<file path="config.mk">
export PLATFORM = asap7
export DESIGN_NAME = ras_ctrl
export DESIGN_NICKNAME = d
export VERILOG_FILES = /design/src/rtl/ras_ctrl.sv
export SDC_FILE = /design/constraint.sdc
export NUM_CORES = 1
export LEC_CHECK = 0
export BUFFER_PORTS_ARGS = -buffer_cell BUFx2_ASAP7_75t_R
export CORE_AREA = 1 1 37.9 38.1
export CORNER = WC
export CTS_BUF_LIST = BUFx4_ASAP7_75t_R BUFx8_ASAP7_75t_R
export DETAILED_ROUTE_END_ITERATION = 10
export DIE_AREA = 0 0 38.9 39.1
export GPL_TIMING_DRIVEN = 0
export SLEW_MARGIN = 20
export SYNTH_ARGS = -nofsm -noshare
export SYNTH_HDL_FRONTEND = slang
export SYNTH_SLANG_ARGS = --single-unit
</file>
<file path="constraint.sdc">
# times in ps, capacitances in fF
create_clock -name in_Clk -period 850 [get_ports in_Clk]
set_input_delay 170 -clock in_Clk [delete_from_list [all_inputs] [get_ports in_Clk]]
set_output_delay 170 -clock in_Clk [all_outputs]
set_load 0.5 [all_outputs]
</file>
<file path="src/rtl/ras_ctrl.sv">
// Return-address stack for the fetch stage: classifies jumps by link-register hints,
// keeps a circular buffer of return addresses and offers one-level checkpoint/recovery.
module ras_ctrl #(
    parameter int DATA_WIDTH = 64,
    parameter int DEPTH      = 8
) (
    input  logic                       in_Clk,
    input  logic                       in_Rst_N,
    input  logic                       in_valid,
    input  logic [6:0]                 in_opcode,
    input  logic [4:0]                 in_rd,
    input  logic [4:0]                 in_rs1,
    input  logic [DATA_WIDTH-1:0]      in_pc,
    input  logic                       in_checkpoint,
    input  logic                       in_recover,
    output logic                       out_pred_valid,
    output logic [DATA_WIDTH-1:0]      out_pred_target,
    output logic [$clog2(DEPTH):0]     out_count,
    output logic                       out_empty,
    output logic                       out_full
);

    localparam int PW = $clog2(DEPTH);
    localparam int CW = PW + 1;
    localparam logic [6:0] OPC_JAL  = 7'b1101111;
    localparam logic [6:0] OPC_JALR = 7'b1100111;

    typedef enum logic [1:0] {
        OP_NONE,
        OP_PUSH,
        OP_POP,
        OP_POPPUSH
    } op_e;

    logic [DATA_WIDTH-1:0] mem [DEPTH];

    logic [PW-1:0]          tos_reg, tos_next;
    logic [CW-1:0]          count_reg, count_next;
    logic [PW-1:0]          ck_tos_reg, ck_tos_next;
    logic [CW-1:0]          ck_count_reg, ck_count_next;
    logic                   pred_valid_reg, pred_valid_next;
    logic [DATA_WIDTH-1:0]  pred_target_reg, pred_target_next;
    logic                   empty_reg, empty_next;
    logic                   full_reg, full_next;

    op_e                    op;
    logic                   rd_link, rs1_link;
    logic                   wr_en;
    logic [PW-1:0]          wr_addr;
    logic [DATA_WIDTH-1:0]  wr_data;
    logic [DATA_WIDTH-1:0]  top_data;
    logic                   is_full;

    assign rd_link  = (in_rd == 5'd1) || (in_rd == 5'd5);
    assign rs1_link = (in_rs1 == 5'd1) || (in_rs1 == 5'd5);
    assign top_data = mem[tos_reg];
    assign is_full  = (count_reg == CW'(DEPTH));
    assign wr_data  = in_pc + DATA_WIDTH'(4);

    // Link-register hint classification; a recovering cycle drops the instruction.
    always_comb begin
        op = OP_NONE;
        if (in_valid && !in_recover) begin
            if (in_opcode == OPC_JAL) begin
                if (rd_link) op = OP_PUSH;
            end else if (in_opcode == OPC_JALR) begin
                unique case ({rd_link, rs1_link})
                    2'b10:   op = OP_PUSH;
                    2'b01:   op = OP_POP;
                    2'b11:   op = (in_rd != in_rs1) ? OP_POPPUSH : OP_PUSH;
                    default: op = OP_NONE;
                endcase
            end
        end
    end

    always_comb begin
        tos_next         = tos_reg;
        count_next       = count_reg;
        ck_tos_next      = ck_tos_reg;
        ck_count_next    = ck_count_reg;
        pred_valid_next  = 1'b0;
        pred_target_next = pred_target_reg;
        wr_en            = 1'b0;
        wr_addr          = tos_reg + PW'(1);

        if (in_recover) begin
            tos_next   = ck_tos_reg;
            count_next = ck_count_reg;
        end else begin
            unique case (op)
                OP_PUSH: begin
                    wr_en      = 1'b1;
                    tos_next   = tos_reg + PW'(1);
                    count_next = is_full ? count_reg : count_reg + CW'(1);
                end
                OP_POP: begin
                    if (count_reg != '0) begin
                        pred_valid_next  = 1'b1;
                        pred_target_next = top_data;
                        tos_next         = tos_reg - PW'(1);
                        count_next       = count_reg - CW'(1);
                    end
                end
                OP_POPPUSH: begin
                    if (count_reg != '0) begin
                        // Replace the popped entry in place: tos and count stay put.
                        pred_valid_next  = 1'b1;
                        pred_target_next = top_data;
                        wr_en            = 1'b1;
                        wr_addr          = tos_reg;
                    end else begin
                        wr_en      = 1'b1;
                        tos_next   = tos_reg + PW'(1);
                        count_next = count_reg + CW'(1);
                    end
                end
                default: ;
            endcase
            if (in_checkpoint) begin
                ck_tos_next   = tos_reg;
                ck_count_next = count_reg;
            end
        end

        empty_next = (count_next == '0);
        full_next  = (count_next == CW'(DEPTH));
    end

    always_ff @(posedge in_Clk or negedge in_Rst_N) begin
        if (!in_Rst_N) begin
            tos_reg         <= '0;
            count_reg       <= '0;
            ck_tos_reg      <= '0;
            ck_count_reg    <= '0;
            pred_valid_reg  <= 1'b0;
            pred_target_reg <= '0;
            empty_reg       <= 1'b1;
            full_reg        <= 1'b0;
        end else begin
            tos_reg         <= tos_next;
            count_reg       <= count_next;
            ck_tos_reg      <= ck_tos_next;
            ck_count_reg    <= ck_count_next;
            pred_valid_reg  <= pred_valid_next;
            pred_target_reg <= pred_target_next;
            empty_reg       <= empty_next;
            full_reg        <= full_next;
        end
    end

    // Entry storage is not reset; writes are suppressed while reset is held.
    always_ff @(posedge in_Clk) begin
        if (wr_en && in_Rst_N) begin
            mem[wr_addr] <= wr_data;
        end
    end

    assign out_pred_valid  = pred_valid_reg;
    assign out_pred_target = pred_target_reg;
    assign out_count       = count_reg;
    assign out_empty       = empty_reg;
    assign out_full        = full_reg;

endmodule

</file>
-- Yosys cells after proc, flatten, opt, wreduce, memory -nomap -nowiden
Memory sizes are Yosys's and may differ from the RTL's. A register that Yosys moved wholly into a read port is not among the register bits.
Index checks and enable logic that the tools add are counted.
- bits in registers: 17
- memory bits (writable): 512
- output and inout bits: 71
- word-level logic and storage cells: 68
- memories kept: 1
- add/subtract/negate cells: 5
- equality and inequality tests: 16
- multiplexer cells: 24
- bitwise operators: 1
- reduce and logical (&&, ||, !) cells: 14
- memory list (memory ; depth ; bits a word ; rd ports ; clocked after memory_dff ; wr ports ; RTL line ; text):
    mem ; 8 ; 64 ; 1 ; 1 ; 1 ; 35 ; logic [DATA_WIDTH-1:0] mem [DEPTH];
- operators by type and width (cell ; number):
    64-bit by 3-bit adder with 64-bit output (second input constant) ; 1
    4-bit two-way mux ; 4
    3-bit two-way mux ; 5
    7-bit equality test (second input constant) ; 2
    4-bit case mux with 3 select lines ; 1
    5-bit by 1-bit equality test with 1-bit output (second input constant) ; 2
    5-bit by 3-bit equality test with 1-bit output (second input constant) ; 2
    3-bit case mux with 3 select lines ; 1
    2-bit equality test (second input constant) ; 4
    4-bit equality test (second input constant) ; 2
    1-bit two-way mux ; 8
    2-bit two-way mux ; 4
    4-bit nonzero test ; 2
    2-bit case mux with 3 select lines ; 1
    5-bit inequality test ; 1
    4-bit by 1-bit adder with 4-bit output (second input constant) ; 1
    2-bit by 1-bit equality test with 1-bit output (second input constant) ; 2
    4-bit zero test ; 1
    2-bit AND reduction ; 2
    2-bit OR reduction ; 2
    4-bit by 1-bit subtractor with 4-bit output (second input constant) ; 1
    3-bit by 1-bit adder with 3-bit output (second input constant) ; 1
    3-bit inequality test (second input constant) ; 1
    3-bit AND reduction ; 1
    5 further kinds ; 8

-- Longest topological paths before layout
Gate-level depths: netlist of the first run.
- depth in word-level cells: 14
- gate-level depth with buffers: 12
- mapped depth without buffers: 8

-- Worst setup path before layout of the first run
OpenSTA, ideal clock, no wires.
- path kind: input -> register
- from: in in_valid
- to: reg pred_target_reg[0] (netlist: out_pred_target[0])
- setup time: 34.8 ps
- arrival time: 617.5 ps
- required time: 815.2 ps
- path slack: 197.8 ps
- stages on the path: 8
- path buffers: 3
- cells stage by stage: AND4x1 AND5x2 AND5x1 BUFx2 BUFx2 BUFx2 AND4x1 AO21x1
- word-level cells in the longest chain between the ends: 5
- ends and longest elaborated chain (element ; RTL line ; text):
    start: declaration ; 9 ; input logic in_valid,
    1-bit logical AND * ; 63 ; if (in_valid && !in_recover) begin
    2-bit two-way mux * ; 63 ;
    2-bit equality test ; 91 ; unique case (op)
    2-bit OR reduction (no line) * ; - ;
    3-bit AND reduction (no line) * ; - ;
    end signal: assignment ; 146 ; pred_target_reg <= pred_target_next;
    end: declaration ; 42 ; logic [DATA_WIDTH-1:0] pred_target_reg, pred_target_next;
Mark *: on every way between the ends. The rest lies on a longest branch, timed or not.
A chain may end at the register's enable or synchronous reset.

-- Final worst setup path of the first run
- from: in in_valid
- to: reg pred_target_reg[61] (netlist: out_pred_target[61])
Same word-level chain as after synthesis.

==> results of run 1 <==
[through the flow]
step           cells  TNS, ps
2_1_floorplan   3320        0
3_3_place_gp    3819    -8870
3_5_place_dp    3821        0
4_1_cts         3949        0
5_1_grt         3949        0
6_report        3949        0
[synthesized netlist by cell type, drive strengths merged]
master | n | share of area (%)
AO21 | 75 | 1.6
AND3 | 36 | 0.75
DFFASRHQN | 81 | 7.3
OA31 | 1 | 0.052
TIEHI | 1 | 0.010
OR4 | 10 | 0.24
AO22 | 1 | 0.031
OA22 | 1 | 0.035
XNOR2 | 16 | 0.62
NAND3 | 3 | 0.11
OAI21 | 5 | 0.14
NAND2 | 791 | 16
AOI21 | 1 | 0.028
AND4 | 95 | 2.3
AO211 | 2 | 0.11
BUF | 241 | 4.7
OR2 | 5 | 0.10
OR3 | 133 | 2.8
OA211 | 260 | 7.2
AOI221 | 1 | 0.049
XOR2 | 49 | 1.9
NOR2 | 9 | 0.19
AO221 | 3 | 0.10
AND2 | 19 | 0.40
DFFHQN | 512 | 36
OR5 | 1 | 0.028
OA21 | 522 | 13
AND5 | 17 | 0.76
INV | 349 | 3.7
[cell type report]
class | count | area (sq um) | area share [%]
plain buffers | 241 | 19.7 | 4.24
clock buffers | 118 | 19.1 | 4.11
clock inverters | 10 | 0.642 | 0.138
inverters | 349 | 15.3 | 3.30
multi-input cells | 2056 | 204 | 44.0
flip-flops and latches | 593 | 180 | 38.7
well taps | 343 | 10.0 | 2.15
tie cells | 81 | 3.54 | 0.762
repair buffers | 158 | 12.1 | 2.59
[worst max-delay path, cell delays in order]
cell    delay, ps
BUFx2          19
AND4x1         47
AND5x2         78
AND5x1         96
BUFx2          74
BUFx2          93
BUFx2          77
AND4x1         76
AO21x1         38
[power by group through the flow]
stage | combinational, mW | clock (mW) | sequential (mW)
detailed placement | 0.235 | 0 | 0.645
finish | 0.236 | 0.574 | 0.625
CTS | 0.235 | 0.579 | 0.626
floorplan | 0.178 | 0 | 0.645
global route | 0.246 | 0.601 | 0.625
global placement | 0.234 | 0 | 0.645
[routing by layer]
metal	vias up	part of all wire, %	global-route usage, %
M4	252	6.8	1.65
M6	0	0	0
M7	-	0	0
M5	0	2.7	1.89
M2	16687	41	19.6
M1	11304	-	-
M3	1248	49	17.7
[path summary, 6_finish.rpt]
kind,to,cells after the start
worst max-delay path,out_pred_target[61],9
worst min-delay path,out_pred_target[43],1
worst max register to register,mem[6][10],11
worst min register to register,mem[7][9],2
max in group asynchronous,out_empty,2
min in group in_Clk,mem[3][1],2
[kinds of logic (layout without fill, tap and decap cells)]
group / Yosys count / in the layout / share of synthesized area [%]
AND/OR/NAND/NOR: 1119 / 1119 / 24.2
AO/OA/AOI/OAI: 872 / 872 / 22.0
flip-flops: 593 / 593 / 42.9
buffers and inverters: 590 / 876 / 8.35
XOR/XNOR: 65 / 65 / 2.49
other: 1 / 81 / 0.0104
==> results.cfg, run 1 <==
[power_and_ir_drop]
total_leakage_power_nw = 6160
internal_power_mw = 1.06
ir_worst_vdd_v = 0.00106
seq_power_share_pct = 43.6
p_comb_share_pct = 16.4
p_sw_share_pct = 25.8
power_switching_mw = 0.370
p_per_area_nw_per_um2 = 3090
pwr-share-clk_pct = 40.0
power_mw = 1.44

[min_path]
hold_class = primary input to asynchronous set/reset pin

[floorplan]
initial_core_util_pct = 30.8
die_y_um = 39.1
die_w_um = 38.9
num_io_pins = 157
coreArea_sq_um = 1360
die_area_sq_um = 1520
rows = 137

[logic_synthesis]
seq_area_frac_synth_pct = 42.9
ys_seq_elements = 593
synth-warning-count = 1
synth_area_sq_um = 419
yosysUniqueCellTypes = 36
synth.avg_cell_area_sq_um = 0.129
syn_inst = 3240

[timing]
slew_violations = 0
timing.hold.ws_ps = 45.8
setup_viol = 0
tightestPinTransition_ps = 181
fin_crit_ps = 682
hold_viol_final = 0
rsz0062_at_grt = false
slew_headroom_pct = 43.3
clock.fmax_ghz = 1.47
fin_crit_sh_pct = 80.3
fin_ws_ps = 168
skew_ps = 8.67

[critical_path]
path_class = primary input to flip-flop
reg2reg_slack_ps = 184
critPathMaxFanout = 10
r2r_start = out_count[2]
cp.required_ps = 948
end_kind = flip-flop
crit_start = in_valid
start_kind = primary input
crit_arrival_ps = 781

[global_route]
grt_usage_pct = 8.42
grt_max_degree = 34
grt_pass1_vias = 26293
overflow = 0
grt_pass1_wl_um = 15800

[clocking]
cts-hold-fix-buffers = 0
cts_tree = done
insertion_delay_ps = 132
clkSinkCount = 593
cts_resized = 0
htreeDepth = 3
root_buffer = BUFx8
cts_setup_buffers = 0
clockBufferDepth = 3
cts_buffers = 72
clk_pin_slew_ps = 21

[place]
dp_slack_ps = 37.1
portBuffers = 156
hpwl_um = 7970
gp_congestion = 0.576
dpl-instance-area_sq_um = 445

[detailed_routing]
routed_wl_um = 11000
m2_length_um = 4530
drt_iter0_drc = 602
first_pass_iters = 4
wl_m3_um = 5420
drc_errors = 0
wire_per_inst_um = 2.78
vias_per_cell = 7.47
route.m4.wl_um = 744
drtAntennaViolNets = 0
vias = 29491

[cells_and_area]
final_common_cell = NAND2x1
num-nets-final = 3638
largest_register = mem
drive_gt1_share_pct = 39.3
num-fill-cells = 6465
area_growth_pct = 10.8
final_cell_mix = NAND2x1, OA21x2, DFFHQNx1, BUFx2, INVx1
final_core_utilization_pct = 34.1
diodes = 0
largest_reg_flops = 512
finish.instance_area_sq_um = 465

[run_status]
status = completed

[job]
maxCapViolCount = 0
Power figures use the tool's default switching activity.
==> run 2: changes to the inputs <==
clock period = 610 ps   (was 850 ps; I/O delays follow)
==> run 2 against run 1 <==
- hold slack got worse by 25 ps
- sequential share of layout area decreased by 0.29 points
- design area increased by 0.76%
- register-to-register slack got worse by 180 ps
- critical path type unchanged
- critical endpoint unchanged
==> results.cfg, run 2 (synthesized netlist as in run 1, its figures left out) <==
[floorplan]
die_area_sq_um = 1520
die_w_um = 38.9
coreArea_sq_um = 1360
num_io_pins = 157
die_y_um = 39.1
initial_core_util_pct = 30.8
rows = 137

[global_route]
grt_max_degree = 34
grt_pass1_wl_um = 15800
grt_pass1_vias = 26305
overflow = 0
grt_usage_pct = 8.43

[job]
maxCapViolCount = 0

[timing]
slew_violations = 0
rsz0062_at_grt = true
timing.hold.ws_ps = 20.6
skew_ps = 8.28
setup_viol = 0
hold_viol_final = 0
clock.fmax_ghz = 1.64
fin_crit_sh_pct = 99.8
tightestPinTransition_ps = 161
slew_headroom_pct = 49.5
fin_crit_ps = 609

[clocking]
cts_buffers = 72
insertion_delay_ps = 132
root_buffer = BUFx8
clkSinkCount = 593
clk_pin_slew_ps = 21
htreeDepth = 3
clockBufferDepth = 3
cts_tree = done

[critical_path]
r2r_cells = 13
start_kind = primary input
critPathMaxFanout = 10
rr_endpoint = mem[7][50]
end_kind = flip-flop
r2r_start = out_count[0]
reg2reg_slack_ps = 6
cp.required_ps = 709
crit_arrival_ps = 707
path_class = primary input to flip-flop

[min_path]
hold_class = primary input to asynchronous set/reset pin

[detailed_routing]
m2_length_um = 4560
drc_errors = 0
first_pass_iters = 4
routed_wl_um = 11100
vias_per_cell = 7.49
vias = 29674
wire_per_inst_um = 2.79
drtAntennaViolNets = 0
drt_iter0_drc = 575
route.m4.wl_um = 761
wl_m3_um = 5460

[cells_and_area]
final_cell_count_no_fill = 3964
drive_gt1_share_pct = 39.6
area_growth_pct = 11.6
finish.instance_area_sq_um = 468
num-nets-final = 3653
multi_input_area_sq_um = 205
final_core_utilization_pct = 34.4
largest_register = mem
diodes = 0
final_common_cell = NAND2x1
num-fill-cells = 6448
regArea_sq_um = 180
final_cell_mix = NAND2x1, OA21x2, DFFHQNx1, INVx1, BUFx2
largest_reg_flops = 512

[power_and_ir_drop]
power_mw = 2.00
p_per_area_nw_per_um2 = 4270
ir_worst_vdd_v = 0.00147
total_leakage_power_nw = 6270

[place]
dpl-instance-area_sq_um = 445
hpwl_um = 7970
place_inst = 3821
portBuffers = 156
gp_congestion = 0.576

[run_status]
status = completed
run 2: cell types whose count changed in the layout (fill, tap and decap cells not counted), sizes merged:
cell	delta
BUF	+15
run 2: worst max-delay path: stages:
cell and delay (ps):
BUFx2 19, AND4x1 47, AND5x2 78, AND5x1 97, BUFx2 75, BUFx3 75, BUFx2 71, AND4x1 74
AO21x1 37
run 2: per-stage QoR:
stage / TNS [ps] / setup WS, ps
finish: 0 / 1.30
global route: -93.0 / -5.94
CTS: 0 / 0.300
detailed placement: -44443 / -155
global placement: -114765 / -232
floorplan: 0 / 5.78
run 2: timing repair:
action / 4_1_cts / 5_1_grt
resized for setup: 36 / 46
cloned: 0 / 2
pin swaps: 0 / 2
setup buffers: 4 / 8
endpoints found under the setup margin: 511 / 447
hold buffers: 1 / 0
hold endpoints to repair: 20 / 0
run 2: area by class of cell:
cell class,count,area share [%]
Buffer,241,4.63
Multi-Input combinational cell,2056,43.7
Tie cell,81,0.757
Clock inverter,10,0.137
Sequential cell,593,38.4
Tap cell,343,2.14
Clock buffer,118,4.08
Inverter,349,3.28
Timing Repair Buffer,173,2.87
run 2: per-layer routing:
| metal | share of wire (%) | track usage, % | vias up |
|---|---|---|---|
| M4 | 6.9 | 1.65 | 251 |
| M7 | 0 | 0 | - |
| M2 | 41 | 19.6 | 16818 |
| M6 | 0 | 0 | 0 |
| M5 | 2.5 | 1.89 | 0 |
| M1 | - | - | 11332 |
| M3 | 49 | 17.7 | 1273 |
run 2: worst max-delay path by stage:
stage,slack [ps],to,startpoint
3_5_place_dp,-155,out_pred_target[61],in_valid
3_3_place_gp,-232,mem[4][12],in_Rst_N
4_1_cts,0.3,mem[0][51],out_count[0]
5_1_grt,-6,mem[7][53],out_count[0]
2_1_floorplan,6,out_pred_target[0],in_valid
6_report,1,out_pred_target[61],in_valid
run 2: power breakdown:
group	switching, mW	total, mW	internal (mW)	leakage (nW)
sequential	0.00325	0.870	0.865	1870
combinational	0.185	0.332	0.143	4040
clock	0.328	0.799	0.470	363
==> run 3: changes to the inputs <==
CORE_AREA = 3 3 39.9 40.1   (was 1 1 37.9 38.1)
DIE_AREA = 0 0 42.9 43.1   (was 0 0 38.9 39.1)
==> run 3 against run 2 <==
- combinational power barely moved
- register-to-register slack improved by 10 ps
- first-iteration DRC count rose by 18%
- wire length rose by 3.3%
- count of clock-buffer cells in the layout rose by 8
- core utilization rose by 0.22 points
- critical path type unchanged
- critical endpoint is now out_pred_target[57]
==> results.cfg, run 3 (synthesized netlist as in run 1, its figures left out) <==
[clocking]
cts_tree = done
root_buffer = BUFx8
clk_pin_slew_ps = 22
htreeDepth = 3
cts_buffers = 75
insertion_delay_ps = 133
clkSinkCount = 593
clockBufferDepth = 3

[place]
hpwl_um = 8350
portBuffers = 156
gp_congestion = 0.568
dpl-instance-area_sq_um = 445

[detailed_routing]
drt_iter0_drc = 678
wire_per_inst_um = 2.88
vias = 29774
vias_per_cell = 7.50
first_pass_iters = 4
drc_errors = 0
routed_wl_um = 11400
drtAntennaViolNets = 0

[cells_and_area]
area_growth_pct = 11.5
final_cell_mix = NAND2x1, OA21x2, DFFHQNx1, INVx1, BUFx2
final_core_utilization_pct = 34.6
final_common_cell = NAND2x1
num-fill-cells = 6435
finish.instance_area_sq_um = 468
drive_gt1_share_pct = 39.8
diodes = 0
num-nets-final = 3653
largest_register = mem
largest_reg_flops = 512

[global_route]
grt_usage_pct = 7.15
grt_max_degree = 34
grt_pass1_vias = 26061
grt_pass1_wl_um = 16500
overflow = 0

[floorplan]
die_area_sq_um = 1850
coreArea_sq_um = 1350
die_w_um = 42.9
die_y_um = 43.1
initial_core_util_pct = 31.0
rows = 136
num_io_pins = 157

[run_status]
status = completed

[power_and_ir_drop]
seq_power_share_pct = 43.6
p_sw_share_pct = 25.9
power_switching_mw = 0.517
pwr-share-clk_pct = 39.9
p_per_area_nw_per_um2 = 4270
p_comb_share_pct = 16.5
ir_worst_vdd_v = 0.00152
internal_power_mw = 1.47
total_leakage_power_nw = 6260

[critical_path]
critPathMaxFanout = 10
r2r_cells = 11
cpPeakStageDelay_ps = 97
path_class = primary input to flip-flop
cp_cell_sequence = BUFx2, AND4x1, AND5x2, AND5x1, BUFx2, BUFx3, BUFx2, AND4x1, AO21x1
crit_cells = 9
worst-path-buf-inv = 4
end_kind = flip-flop
cp.required_ps = 705
critPathMostFrequentCell = BUFx2
crit_arrival_ps = 696
cp_slowest_cell = AND5x1
reg2reg_slack_ps = 16
start_kind = primary input
critical-path-top-delay-family = simple AND/OR/NAND/NOR gates

[timing]
fin_crit_sh_pct = 98.6
skew_ps = 9.01
setup_viol = 0
fin_crit_ps = 602
tightestPinTransition_ps = 152
hold_viol_final = 0
slew_violations = 0
tns_ps = 0
slew_headroom_pct = 52.5
rsz0062_at_grt = false
clock.fmax_ghz = 1.66

[job]
maxCapViolCount = 0

[min_path]
hold_class = primary input to asynchronous set/reset pin
-- run 3: worst reg2reg max path: stages, from the launching register on --
cell	delay, ps
DFFASRHQNx1	96
INVx2	26
OR4x1	59
BUFx6f	30
AND4x2	33
BUFx6f	32
XNOR2x1	47
OR4x2	99
BUFx12f	44
BUFx12f	53
NAND2x1	19
OA21x2	34
-- run 3: final timing paths --
path / start / to
setup / recovery: in_valid / out_pred_target[57]
hold / removal: in_Rst_N / out_pred_target[36]
setup reg to reg: out_count[0] / mem[5][28]
hold reg to reg: mem[7][10] / mem[7][10]
max in group asynchronous: in_Rst_N / out_empty
min in group in_Clk: in_pc[1] / mem[7][1]
-- run 3: stage by stage --
step,hold WS (ps),total power [mW],cells,setup WS [ps]
after floorplan,79.2,1.14,3320,5.78
after global placement,97.0,1.22,3817,-252
after detailed placement,96.9,1.22,3819,-142
after CTS,13.3,2.00,3965,0.934
after global routing,11.2,2.05,3969,5.02
final,19.6,2.00,3969,8.44
-- run 3: power groups by stage --
stage | clock network [mW] | logic [mW] | registers [mW]
floorplan | 0 | 0.247 | 0.898
global placement | 0 | 0.323 | 0.899
detailed placement | 0 | 0.325 | 0.898
CTS | 0.805 | 0.329 | 0.870
global route | 0.836 | 0.343 | 0.870
finish | 0.797 | 0.329 | 0.870
-- run 3: layer usage --
| layer | wire (um) | vias up | global-route usage, % | share of wire [%] |
|---|---|---|---|---|
| M7 | 0 | - | 0 | 0 |
| M3 | 5310 | 1373 | 14.0 | 46 |
| M2 | 4920 | 16853 | 17.4 | 43 |
| M5 | 299 | 2 | 1.44 | 2.6 |
| M1 | - | 11340 | - | - |
| M4 | 909 | 206 | 1.82 | 7.9 |
| M6 | 0 | 0 | 0 | 0 |
-- run 3: repair_timing --
item | CTS | global route
hold buffers | 1 | 0
endpoints found under the setup margin | 501 | 313
endpoints found under the hold margin | 21 | 0
pin swaps | 1 | 2
setup buffers | 6 | 3
gates cloned | 1 | 2
resized for setup | 50 | 19
-- run 3: area by class of cell --
cell class	instances	area [sq um]	area share, %
Tie cell	81	3.54	0.757
Timing Repair Buffer	171	13.3	2.84
Clock buffer	126	19.1	4.09
Inverter	349	15.3	3.28
Tap cell	341	9.94	2.13
Buffer	240	21.3	4.55
Clock inverter	12	0.802	0.171
Sequential cell	593	180	38.5
Multi-Input combinational cell	2056	205	43.7
